<file path="src/rtl/branch_pkg.sv">
// Shared definitions for the execute-stage branch resolver: funct3 codes,
// FSM states, bimodal counter encodings and the decode/saturation helpers.
package branch_pkg;

    localparam logic [2:0] F3_BEQ  = 3'b000;
    localparam logic [2:0] F3_BNE  = 3'b001;
    localparam logic [2:0] F3_BLT  = 3'b100;
    localparam logic [2:0] F3_BGE  = 3'b101;
    localparam logic [2:0] F3_BLTU = 3'b110;
    localparam logic [2:0] F3_BGEU = 3'b111;

    typedef enum logic {
        ST_IDLE  = 1'b0,
        ST_FLUSH = 1'b1
    } state_t;

    typedef logic [1:0] bht_ctr_t;

    localparam bht_ctr_t BHT_STRONG_NT = 2'b00;
    localparam bht_ctr_t BHT_WEAK_NT   = 2'b01;
    localparam bht_ctr_t BHT_WEAK_T    = 2'b10;
    localparam bht_ctr_t BHT_STRONG_T  = 2'b11;

    // 010 and 011 are the only funct3 codes with no branch meaning.
    function automatic logic f3_legal(input logic [2:0] f3);
        return !(!f3[2] && f3[1]);
    endfunction

    function automatic logic f3_taken(input logic [2:0] f3, input logic lt, input logic eq);
        logic t;
        case (f3)
            F3_BEQ:           t = eq;
            F3_BNE:           t = !eq;
            F3_BLT, F3_BLTU:  t = lt;
            F3_BGE, F3_BGEU:  t = !lt;
            default:          t = 1'b0;
        endcase
        return t;
    endfunction

    function automatic bht_ctr_t bht_next(input bht_ctr_t c, input logic tk);
        if (tk) begin
            return (c == BHT_STRONG_T) ? c : c + 2'd1;
        end
        return (c == BHT_STRONG_NT) ? c : c - 2'd1;
    endfunction

endpackage

</file>
<file path="src/rtl/branch_resolver_if.sv">
// Pipeline-facing bundle of the branch resolver: fetch prediction port,
// execute branch inputs, comparator link and redirect/flush outputs.
interface branch_resolver_if;
    import branch_pkg::*;

    logic [31:0] if_pc;
    logic        if_pred_taken;
    logic        ex_valid;
    logic [2:0]  ex_funct3;
    logic [31:0] ex_pc;
    logic [31:0] ex_target;
    logic        ex_pred_taken;
    logic        BrUn;
    logic        BrLT;
    logic        BrEq;
    logic        redirect_valid;
    logic [31:0] redirect_pc;
    logic        flush;
    state_t      dbg_state;

    // ex_valid has no ready: a branch is consumed in any cycle the resolver is
    // not flushing, and silently dropped while flush is high (those stages are
    // being squashed anyway). redirect_valid is a one-cycle pulse, also unacked.
    modport master (
        output if_pc, ex_valid, ex_funct3, ex_pc, ex_target, ex_pred_taken, BrLT, BrEq,
        input  if_pred_taken, BrUn, redirect_valid, redirect_pc, flush, dbg_state
    );

    modport slave (
        input  if_pc, ex_valid, ex_funct3, ex_pc, ex_target, ex_pred_taken, BrLT, BrEq,
        output if_pred_taken, BrUn, redirect_valid, redirect_pc, flush, dbg_state
    );

endinterface

</file>
<file path="src/rtl/branch_history_table.sv">
// Bimodal 2-bit counter array: combinational read for fetch, saturating
// update from execute. A same-index read sees the pre-update value.
module branch_history_table
    import branch_pkg::*;
#(
    parameter  int ENTRIES = 16,
    localparam int IDX_W   = $clog2(ENTRIES)
) (
    input  logic             clk,
    input  logic             rst_n,
    input  logic [IDX_W-1:0] rd_idx,
    output logic             rd_taken,
    input  logic             upd_en,
    input  logic [IDX_W-1:0] upd_idx,
    input  logic             upd_taken
);

    bht_ctr_t ctr_q [ENTRIES];
    bht_ctr_t ctr_d [ENTRIES];

    assign rd_taken = ctr_q[rd_idx][1];

    always_comb begin
        ctr_d = ctr_q;
        if (upd_en) begin
            ctr_d[upd_idx] = bht_next(ctr_q[upd_idx], upd_taken);
        end
    end

    always_ff @(posedge clk or negedge rst_n) begin
        if (!rst_n) begin
            for (int i = 0; i < ENTRIES; i++) begin
                ctr_q[i] <= BHT_WEAK_NT;
            end
        end else begin
            ctr_q <= ctr_d;
        end
    end

endmodule

</file>
<file path="src/rtl/branch_resolver.sv">
// Execute-stage branch resolution: taken decode, mispredict redirect/flush FSM
// and BHT ownership. Define BRANCH_STATS_EN to add branch/mispredict counters.
module branch_resolver
    import branch_pkg::*;
#(
    parameter int BHT_ENTRIES  = 16,
    parameter int FLUSH_CYCLES = 2
) (
    input logic              clk,
    input logic              rst_n,
    branch_resolver_if.slave bus
`ifdef BRANCH_STATS_EN
    ,
    output logic [31:0]      branch_count,
    output logic [31:0]      mispredict_count
`endif
);

    localparam int IDX_W = $clog2(BHT_ENTRIES);
    localparam int CNT_W = $clog2(FLUSH_CYCLES + 1);

    state_t             state_q, state_d;
    logic [CNT_W-1:0]   cnt_q, cnt_d;
    logic               redirect_valid_q, redirect_valid_d;
    logic [31:0]        redirect_pc_q, redirect_pc_d;
    logic               legal, taken, resolve, mispredict;
    logic               unused_pc_bits;

    assign bus.BrUn   = bus.ex_funct3[1];
    assign legal      = f3_legal(bus.ex_funct3);
    assign taken      = f3_taken(bus.ex_funct3, bus.BrLT, bus.BrEq);
    assign resolve    = bus.ex_valid && (state_q == ST_IDLE) && legal;
    assign mispredict = resolve && (taken != bus.ex_pred_taken);

    assign unused_pc_bits = ^{bus.if_pc[31:IDX_W+2], bus.if_pc[1:0]};

    branch_history_table #(.ENTRIES(BHT_ENTRIES)) u_bht (
        .clk       (clk),
        .rst_n     (rst_n),
        .rd_idx    (bus.if_pc[IDX_W+1:2]),
        .rd_taken  (bus.if_pred_taken),
        .upd_en    (resolve),
        .upd_idx   (bus.ex_pc[IDX_W+1:2]),
        .upd_taken (taken)
    );

    always_comb begin
        state_d          = state_q;
        cnt_d            = cnt_q;
        redirect_valid_d = 1'b0;
        redirect_pc_d    = redirect_pc_q;
        case (state_q)
            ST_IDLE: begin
                if (mispredict) begin
                    state_d          = ST_FLUSH;
                    cnt_d            = CNT_W'(FLUSH_CYCLES);
                    redirect_valid_d = 1'b1;
                    // Wraps naturally at 2^32 for a branch at 0xFFFFFFFC.
                    redirect_pc_d    = taken ? bus.ex_target : bus.ex_pc + 32'd4;
                end
            end
            ST_FLUSH: begin
                if (cnt_q == CNT_W'(1)) begin
                    state_d = ST_IDLE;
                    cnt_d   = '0;
                end else begin
                    cnt_d   = cnt_q - CNT_W'(1);
                end
            end
            default: begin
                state_d = ST_IDLE;
                cnt_d   = '0;
            end
        endcase
    end

    always_ff @(posedge clk or negedge rst_n) begin
        if (!rst_n) begin
            state_q          <= ST_IDLE;
            cnt_q            <= '0;
            redirect_valid_q <= 1'b0;
            redirect_pc_q    <= '0;
        end else begin
            state_q          <= state_d;
            cnt_q            <= cnt_d;
            redirect_valid_q <= redirect_valid_d;
            redirect_pc_q    <= redirect_pc_d;
        end
    end

    assign bus.redirect_valid = redirect_valid_q;
    assign bus.redirect_pc    = redirect_pc_q;
    assign bus.flush          = (state_q == ST_FLUSH);
    assign bus.dbg_state      = state_q;

`ifdef BRANCH_STATS_EN
    logic [31:0] branch_count_q, branch_count_d;
    logic [31:0] mispredict_count_q, mispredict_count_d;

    always_comb begin
        branch_count_d     = resolve ? branch_count_q + 32'd1 : branch_count_q;
        mispredict_count_d = mispredict ? mispredict_count_q + 32'd1 : mispredict_count_q;
    end

    always_ff @(posedge clk or negedge rst_n) begin
        if (!rst_n) begin
            branch_count_q     <= '0;
            mispredict_count_q <= '0;
        end else begin
            branch_count_q     <= branch_count_d;
            mispredict_count_q <= mispredict_count_d;
        end
    end

    assign branch_count     = branch_count_q;
    assign mispredict_count = mispredict_count_q;
`endif

endmodule

</file>
<file path="src/flat_wrapper.sv">
// flat-port wrapper written by rule: the top's interface ports become plain ports
module branch_resolver_flat import branch_pkg::*;
#(
    parameter int BHT_ENTRIES  = 16,
    parameter int FLUSH_CYCLES = 2
)
  (clk, rst_n, bus_if_pc, bus_ex_valid, bus_ex_funct3, bus_ex_pc, bus_ex_target, bus_ex_pred_taken, bus_BrLT, bus_BrEq, bus_if_pred_taken, bus_BrUn, bus_redirect_valid, bus_redirect_pc, bus_flush, bus_dbg_state);
  branch_resolver_if bus_i ();
  input logic clk;
  input logic rst_n;
  input wire logic [$bits(bus_i.if_pc)-1:0] bus_if_pc;
  input wire logic [$bits(bus_i.ex_valid)-1:0] bus_ex_valid;
  input wire logic [$bits(bus_i.ex_funct3)-1:0] bus_ex_funct3;
  input wire logic [$bits(bus_i.ex_pc)-1:0] bus_ex_pc;
  input wire logic [$bits(bus_i.ex_target)-1:0] bus_ex_target;
  input wire logic [$bits(bus_i.ex_pred_taken)-1:0] bus_ex_pred_taken;
  input wire logic [$bits(bus_i.BrLT)-1:0] bus_BrLT;
  input wire logic [$bits(bus_i.BrEq)-1:0] bus_BrEq;
  output wire logic [$bits(bus_i.if_pred_taken)-1:0] bus_if_pred_taken;
  output wire logic [$bits(bus_i.BrUn)-1:0] bus_BrUn;
  output wire logic [$bits(bus_i.redirect_valid)-1:0] bus_redirect_valid;
  output wire logic [$bits(bus_i.redirect_pc)-1:0] bus_redirect_pc;
  output wire logic [$bits(bus_i.flush)-1:0] bus_flush;
  output wire logic [$bits(bus_i.dbg_state)-1:0] bus_dbg_state;
  assign bus_i.if_pc = bus_if_pc;
  assign bus_i.ex_valid = bus_ex_valid;
  assign bus_i.ex_funct3 = bus_ex_funct3;
  assign bus_i.ex_pc = bus_ex_pc;
  assign bus_i.ex_target = bus_ex_target;
  assign bus_i.ex_pred_taken = bus_ex_pred_taken;
  assign bus_i.BrLT = bus_BrLT;
  assign bus_i.BrEq = bus_BrEq;
  assign bus_if_pred_taken = bus_i.if_pred_taken;
  assign bus_BrUn = bus_i.BrUn;
  assign bus_redirect_valid = bus_i.redirect_valid;
  assign bus_redirect_pc = bus_i.redirect_pc;
  assign bus_flush = bus_i.flush;
  assign bus_dbg_state = bus_i.dbg_state;
  branch_resolver #(.BHT_ENTRIES(BHT_ENTRIES), .FLUSH_CYCLES(FLUSH_CYCLES)) u_core (.clk(clk), .rst_n(rst_n), .bus(bus_i));
endmodule
</file>
<file path="config.mk">
export PLATFORM = asap7
export DESIGN_NAME = branch_resolver_flat
export DESIGN_NICKNAME = d
export VERILOG_FILES = /design/src/rtl/branch_pkg.sv /design/src/rtl/branch_resolver_if.sv /design/src/rtl/branch_history_table.sv /design/src/rtl/branch_resolver.sv /design/src/flat_wrapper.sv
export SDC_FILE = /design/constraint.sdc
export NUM_CORES = 1
export LEC_CHECK = 0
export ABC_AREA = 1
export CAP_MARGIN = 15
export CORE_UTILIZATION = 32
export CORNER = TC
export CTS_CLUSTER_SIZE = 30
export DETAILED_ROUTE_END_ITERATION = 6
export DONT_BUFFER_PORTS = 1
export PLACE_DENSITY_LB_ADDON = 0.15
export SYNTH_ARGS = -nofsm -noshare
export SYNTH_HDL_FRONTEND = slang
export SYNTH_HIERARCHICAL = 1
export SYNTH_MINIMUM_KEEP_SIZE = 0
export SYNTH_SLANG_ARGS = --single-unit
</file>
<file path="constraint.sdc">
# times in ps, capacitances in fF
create_clock -name clk -period 680 [get_ports clk]
set_clock_uncertainty 20 [all_clocks]
set_input_delay 68 -clock clk [delete_from_list [all_inputs] [get_ports clk]]
set_output_delay 68 -clock clk [all_outputs]
set_load 3 [all_outputs]
</file>
==> run summary, run 1 <==
The critical path is of the flip-flop to flip-flop type. In this run the deepest clock path goes through 2 buffers. The clock tree from TritonCTS is done.

The total negative slack for setup checks is 0 ps. The worst setup path is launched from a flip-flop. The core region is 272.2 sq um. The number of antenna diodes in the final layout is 0.

The worst-skew pair later-pin latency came out at 67 ps. The clock sink total came out at 68. Once the floorplan was initialized, standard cells occupied 32.21% of the core. The number of top-level design ports is 142.

Per report_power, the clock group accounts for 13.6% of the total. The proportion of layout cells with a drive suffix above 1 is 16.41%. The post-synthesis to final-layout area growth came out at 10.23%.

After detailed placement, the design holds a cell count of 888. The pin count of the biggest net entering global routing is 69. The count of placed standard cells in the final layout, fillers left out is 951. The most common cell after layout, fill and taps aside is INVx1_ASAP7_75t_R. The worst voltage drop across the vdd grid is 0.001840 V.

Detailed placement finished with a half-perimeter wire length of 1664 microns. At the worst endpoint, the arrival time is 425 ps. The final hold violation count came out at 0. The global-route congestion overflow total came out at 0.

The most critical setup path has its endpoint at u_core/bus.redirect_pc[23]. In this run, the combinational gates consume 46.3% of the power. The slowest cell on the critical path is DFFASRHQNx1_ASAP7_75t_R.

The proportion of total power due to net switching came out at 46.13%. For this block, wires on M2 add up to 768 microns. The average size of a mapped cell came out at 0.1216 sq um. After Yosys synthesis, and, or, nand and nor cells account for 33.85% of the synthesized area. The synthesized area came out at 87.66 sq um. The upper clock frequency limit came out at 2604 MHz. The cell type with the highest occurrence count on the critical path is OAI21x1_ASAP7_75t_R. Once detail routing completed, the nets flagged for antenna violations numbered 0. The adder-cell area share of the yosys netlist is 0%. The total setup buffers inserted after CTS came out at 0. The clock root buffer is BUFx4_ASAP7_75t_R. The combined global-route utilization of all metal layers is 7.397%. The portion of the clock cycle consumed by the worst path in the final layout came out at 56.48%. The number of slew-limit violations in the final report came to 0. The H-tree was split into 3 levels. The count of hold buffers inserted by post-cts repair came out at 34.

The setup slack at placement came out at 232.0 ps. The die area is 344.1 sq um. The average wire per standard cell came out at 2.191 microns.

Traced cell by cell, the critical path runs through INVx1 -> OR3x2 -> INVx4 -> OAI21x1 -> BUFx3 -> NAND2x1 -> OAI21x1. The number of warnings reported in the yosys synthesis log is 34. The relative slew slack came out at 46.78%. For this design the total switching power over the nets is 280.8 uW. The detailed router's first-iteration violation count came out at 86. The number of detailed-route iterations in the first pass came out at 4. The worst hold path belongs to the class input port to flip-flop. The number of distinct library cell variants in the gate-level netlist after synthesis is 34. The run finished with clean final reports. The die boundary height came out at 18.55 microns. The floorplan die width came out at 18.55 microns. The vias per cell is 6.498. The transition time at the pin with the least slew margin came out at 170.3 ps. At the worst endpoint, the required time is 721 ps. Setup repair after global routing left no endpoint under its margin. For flop-to-flop paths, the worst setup slack is 296 ps. In the layout the commonest cells are INVx1_ASAP7_75t_R (117), NOR2x1_ASAP7_75t_R (110), NAND2x1_ASAP7_75t_R (101). The number of I/O port buffers came out at 0. In this run the most critical hold path is launched from bus_ex_pc[27].

The number of global-route vias before repair came out at 6022. The portion of the post-synthesis area used by sequential elements is 29.41%. The standard-cell row count came out at 61. After synthesis, the largest family of logic cells by area is simple AND/OR/NAND/NOR gates. The highest net fanout along the worst path is 17. The flip-flop and latch count after synthesis is 68. The clock edge transition at the registers on the reported setup and hold paths came out at 27 ps. The M4 routed wirelength is 174 microns.

The tool flagged a number of max-cap violations equal to 0. The launching instance or port of the critical path is u_core/bus.dbg_state. The startpoint identified for the worst register-to-register timing path is u_core/bus.dbg_state. The first global-routing pass estimated 3181 microns of wire. The DRC violations left came out at 0. Routability-driven placement finished with a final weighted congestion of 0.5505.

The worst path setup slack after routing is 296.0 ps. The internal cell power came out at 327.9 uW. The post-synthesis instance total is 721. The via count is 6180. Counting I/O delays and the setup requirement, the final critical path takes 384.0 ps. The post-synthesis compound-gate area fraction is 24.09%. The post-synthesis share of cell area spent on xor and xnor gates came out at 2.196%. Wires add up to 2084 microns.

The endpoint identified for the worst register-to-register timing path is u_core/bus.redirect_pc[23]. In this design, the stage delay of the slowest critical-path cell is 73 ps. The count of final setup violators came out at 0.

The M3 layer wire length in the routed design came out at 1051 microns. Power spread over the standard cell area amounts to 6300 mW/mm^2. The net count of the finished layout is 929. The number of buffers created by CTS came out at 9.

The reported leakage power came out at 58.28 nW. STA classifies the critical path endpoint as a flip-flop. The count of cells along the worst register-to-register path is 7. Sequential cells burn 40.1% of the power.
[synth_stat cells]
| library cell | count | area, sq um |
|---|---|---|
| AND2x4_ASAP7_75t_R | 1 | 0.1458 |
| NOR3x1_ASAP7_75t_R | 1 | 0.1604 |
| NAND2x1_ASAP7_75t_R | 101 | 8.835 |
| OR2x2_ASAP7_75t_R | 1 | 0.08748 |
| NOR2x1_ASAP7_75t_R | 110 | 9.623 |
| BUFx4f_ASAP7_75t_R | 1 | 0.1166 |
| INVx5_ASAP7_75t_R | 1 | 0.1021 |
| OR3x2_ASAP7_75t_R | 1 | 0.1021 |
| INVx2_ASAP7_75t_R | 1 | 0.05832 |
| NAND2x2_ASAP7_75t_R | 5 | 0.7290 |
| BUFx6f_ASAP7_75t_R | 9 | 1.312 |
| BUFx2_ASAP7_75t_R | 9 | 0.6561 |
| OAI21x1_ASAP7_75t_R | 80 | 9.331 |
| DFFASRHQNx1_ASAP7_75t_R | 68 | 25.78 |
| INVx4_ASAP7_75t_R | 2 | 0.1750 |
| NOR2x2_ASAP7_75t_R | 13 | 1.895 |
| XNOR2x2_ASAP7_75t_R | 3 | 0.4811 |
| AO22x1_ASAP7_75t_R | 1 | 0.1312 |
| BUFx3_ASAP7_75t_R | 1 | 0.08748 |
| INVx3_ASAP7_75t_R | 2 | 0.1458 |
| OAI22x1_ASAP7_75t_R | 8 | 1.166 |
| BUFx12f_ASAP7_75t_R | 5 | 1.312 |
| TIEHIx1_ASAP7_75t_R | 2 | 0.08748 |
| NAND3x1_ASAP7_75t_R | 16 | 2.566 |
| XOR2x2_ASAP7_75t_R | 9 | 1.443 |
| OR4x1_ASAP7_75t_R | 13 | 1.327 |
| OR3x1_ASAP7_75t_R | 2 | 0.1750 |
| AND3x1_ASAP7_75t_R | 29 | 2.537 |
| AOI21x1_ASAP7_75t_R | 63 | 7.348 |
| AO21x1_ASAP7_75t_R | 9 | 0.7873 |
| OA21x2_ASAP7_75t_R | 13 | 1.327 |
| AND2x2_ASAP7_75t_R | 17 | 1.487 |
| AOI22x1_ASAP7_75t_R | 7 | 1.021 |
| INVx1_ASAP7_75t_R | 117 | 5.118 |
[cells by family after synthesis]
family	after synthesis
AND/OR/NAND/NOR	310
AO/OA/AOI/OAI	181
buffers and inverters	148
flip-flops	68
XOR/XNOR	12
other	2
[how the worst min path moves through the flow]
stage / to / slack (ps) / cells past startpoint
after global routing: u_core/bus.redirect_pc[11] / 0.04 / 3
after CTS: u_core/bus.redirect_pc[29] / 0.1 / 3
after detailed placement: u_core/bus.redirect_pc[26] / 29 / 0
after floorplan: u_core/u_bht/ctr_q[0] / 21 / 0
final: u_core/bus.redirect_pc[27] / 3 / 4
after global placement: u_core/bus.redirect_pc[26] / 29 / 0
[state kept, by name (all words and copies together), names as in the netlist]
register / cells
u_core/bus.dbg_state: 1
u_core/cnt_q: 2
u_core/u_bht/ctr_q: 32
u_core/bus.redirect_valid: 1
u_core/bus.redirect_pc: 32
[power groups by stage]
stage,Combinational [mW],Clock (mW),Sequential [mW]
after floorplan,0.261,0,0.242
after global placement,0.269,0,0.248
after detailed placement,0.273,0,0.249
after CTS,0.281,0.0857,0.245
after global routing,0.300,0.0890,0.248
final,0.282,0.0829,0.244
[routing by layer]
layer / track usage, % / up-vias / share of wire, %
M7: 0 / - / 0
M2: 15.09 / 3390 / 37
M1: - / 2426 / -
M5: 1.864 / 0 / 4.3
M6: 0 / 0 / 0
M4: 3.388 / 78 / 8.3
M3: 15.68 / 286 / 50
[final cells by class]
cell class                      count  area (sq um)
Sequential cell                    68         25.78
Clock inverter                      7         1.137
Inverter                          123         5.599
Tie cell                           68         2.974
Tap cell                          122         3.558
Multi-Input combinational cell    503         52.71
Clock buffer                        9        0.9185
Timing Repair Buffer               51         3.951
Fill cell                        1357         175.5
[worst max-delay path, delay by kind of cell (launching register included)]
kind	cells	cell delay (ps)
buf+inv	3	128
simple gates	2	79
flops	1	73
compound gates	2	71
[stage by stage]
stage	total power, mW	instance area (sq um)	utilization [%]	hold slack, ps
after detailed placement	0.5216	90.96	33.42	28.52
final	0.6087	96.62	35.50	2.687
after CTS	0.6112	95.60	35.13	0.1004
after global routing	0.6367	96.62	35.50	0.04131
after global placement	0.5174	90.96	33.42	28.83
after floorplan	0.5039	90.54	-	21.33
Note: power is estimated with default switching activity, not from simulation.
==> run 2, diff against run 1 <==
==> constraint.sdc (replaced) <==
# times in ps, capacitances in fF
create_clock -name clk -period 325 [get_ports clk]
set_clock_uncertainty 20 [all_clocks]
set_input_delay 32.5 -clock clk [delete_from_list [all_inputs] [get_ports clk]]
set_output_delay 32.5 -clock clk [all_outputs]
set_load 3 [all_outputs]
==> run 2 against run 1 <==
- clock-buffer cell count is 2 higher
- largest cell class unchanged
- clock power up 120%
- worst setup slack lost 280 ps
- critical endpoint is now bus_if_pred_taken
- highest routed layer unchanged
==> run summary, run 2 (synthesis results as in run 1) <==
Outcome: finished clean (unchanged). The DRC violations left is 0 (unchanged). The number of max-cap violations came to 0 (unchanged). The clock edge transition at the registers on the reported setup and hold paths is 25 ps (was 27 ps). The worst-skew pair later-pin latency is 65 ps (was 67 ps). The worst hold path class is input port to flip-flop (unchanged). The total negative slack for setup checks came out at 0 ps (unchanged). The data arrival time of the critical path is 259 ps (was 425 ps).

The count of placed standard cells in the final layout, fillers left out came out at 1080 (was 951). The number of antenna diodes is 0 (unchanged). The power per cell area is 13210 mW/mm^2 (was 6300 mW/mm^2). The standard-cell row count came out at 61 (unchanged).

The clock root buffer is BUFx4_ASAP7_75t_R (unchanged). The share of the core filled with cells in the final layout came out at 39.16% (was 35.50%). The instance count after placement with tap cells included came out at 907 (was 888).

The total number of H-tree levels was 3 (unchanged). Commonest cells after routing, fill and taps aside: BUFx2_ASAP7_75t_R (153), INVx1_ASAP7_75t_R (116), NOR2x1_ASAP7_75t_R (109) (was INVx1_ASAP7_75t_R (117), NOR2x1_ASAP7_75t_R (110), NAND2x1_ASAP7_75t_R (101)). The remaining number of nets flagged by the antenna check after routing was 0 (unchanged). The clock sink total came out at 68 (unchanged).

The number of top-level design ports is 142 (unchanged). The vias per cell came out at 6.375 (was 6.498). The global-route congestion overflow total came to 0 (unchanged).

The average wire per standard cell came to 2.106 microns (was 2.191 microns). The final critical path time including I/O delays and setup is 311.5 ps. The pin count of the biggest net entering global routing is 69 (unchanged). The most common cell after layout, fill and taps aside is BUFx2_ASAP7_75t_R (was INVx1_ASAP7_75t_R). The upper clock frequency limit came out at 3210 MHz. The number of slew-limit violations in the final report came out at 0 (unchanged). The wire length of the first global-routing pass came out at 3521 microns (was 3181 microns).

The routability congestion estimate from global placement is 0.5914 (was 0.5505). The reported leakage power is 71.44 nW (was 58.28 nW). Of the available clock period, the critical path in the final layout requires 95.85%. Setup repair after global routing missed its margin: no (unchanged).

The worst path setup slack after routing came out at 13.49 ps (was 296.0 ps). The M2 track demand over resource in global routing is 18.93% (was 15.09%). The relative slew slack came out at 62.52% (was 46.78%). The setup slack at placement came out at 29.26 ps (was 232.0 ps). The layer carrying the most global-route usage is M2 (was M3). The via count was 6885 (was 6180). The routed wire length came to 2275 microns (was 2084 microns). The floorplan die width is 18.55 microns (unchanged). The die area is 344.1 sq um (unchanged). The fraction of M3 tracks used by global routing is 15.92% (was 15.68%). The placeable core region is 272.2 sq um (unchanged). The maximum count of clock buffers along a single path came out at 2 (unchanged). The number of global-route vias before repair is 6639 (was 6022). The number of I/O port buffers is 0 (unchanged). The fill cell total of the finished layout is 1438 (was 1357). The half-perimeter wire length after detailed placement came to 1739 microns (was 1664 microns).

The kind of critical path is flip-flop to output pin (was flip-flop to flip-flop). The nature of the critical path startpoint is a flip-flop (unchanged). The M4 track demand over resource in global routing was 2.806% (was 3.388%).

The initial standard-cell utilization of the core came to 32.21% (unchanged). The total number of nets in the final design is 1058 (was 929). The die boundary height came out at 18.55 microns (unchanged).

The final hold violation count came out at 0 (unchanged). The combined global-route utilization of all metal layers is 8.170% (was 7.397%). The count of final setup violators is 0 (unchanged).

The critical path endpoint category is an output pin (was flip-flop). The worst endpoint required time came out at 273 ps (was 721 ps). The highest net fanout along the worst path is 2 (was 17). The overall power after layout was 1.407 mW (was 608.7 uW). The number of buffers created by CTS is 9 (unchanged). The worst voltage drop across the vdd grid is 0.004487 V (was 0.001840 V). The transition time at the pin with the least slew margin came to 119.9 ps (was 170.3 ps). The detailed router's first-iteration violation count came to 73 (was 86). The clock tree from TritonCTS was done (unchanged). The post-synthesis to final-layout area growth was 21.57% (was 10.23%).

The number of detailed-route iterations in the first pass came out at 4 (unchanged). The proportion of layout cells with a drive suffix above 1 came to 28.08% (was 16.41%).
run 2: path summary, 6_finish.rpt:
| path | start | to | slack [ps] | cells past startpoint |
|---|---|---|---|---|
| hold reg to reg | u_core/bus.redirect_pc[4] | u_core/bus.redirect_pc[4] | 37 | 1 |
| hold / removal | bus_ex_pc[4] | u_core/bus.redirect_pc[4] | 4 | 5 |
| max in group asynchronous | rst_n | u_core/u_bht/ctr_q[2] | 206 | 4 |
| setup reg to reg | u_core/bus.dbg_state | u_core/bus.redirect_pc[10] | 14 | 8 |
| setup / recovery | u_core/u_bht/ctr_q[1] | bus_if_pred_taken | 13 | 6 |
| min in group asynchronous | rst_n | u_core/u_bht/ctr_q[27] | 8 | 4 |
run 2: worst max-delay path, stage by stage (launching register included):
cell	delay [ps]
DFFASRHQNx1_ASAP7_75t_R	64
BUFx3_ASAP7_75t_R	26
AO21x1_ASAP7_75t_R	21
AO21x1_ASAP7_75t_R	23
NAND2x1_ASAP7_75t_R	13
OA21x2_ASAP7_75t_R	22
AO22x2_ASAP7_75t_R	27
run 2: layout make-up:
cell class	instances	area [sq um]	share of cell area, %
Clock buffer	11	1.268	1.190
Inverter	123	5.672	5.322
Tap cell	122	3.558	3.338
Clock inverter	5	0.4228	0.3968
Multi-Input combinational cell	503	52.91	49.65
Timing Repair Buffer	180	13.98	13.12
Tie cell	68	2.974	2.791
Sequential cell	68	25.78	24.19
run 2: repair_timing:
action | CTS | global route
endpoints found under the hold margin | 106 | 1
hold buffers | 154 | 1
pin swaps | 0 | 0
setup buffers | 0 | 3
endpoints found under the setup margin | 1 | 6
run 2: where the power goes:
part / internal (mW) / switching (mW)
sequential: 0.422 / 0.0867
clock: 0.0776 / 0.101
combinational: 0.289 / 0.432
run 2: metal layers:
| metal | wire, microns | vias up |
|---|---|---|
| M2 | 933 | 3821 |
| M6 | 0 | 0 |
| M7 | 0 | - |
| M4 | 181 | 82 |
| M1 | - | 2683 |
| M3 | 1073 | 299 |
| M5 | 86 | 0 |
run 2: stage by stage:
step	hold WS [ps]	area, sq um
after floorplan	-14.17	91.04
after global placement	-5.936	93.18
after detailed placement	-5.868	93.18
after CTS	0.05300	106.3
after global routing	2.129	106.6
final	3.649	106.6
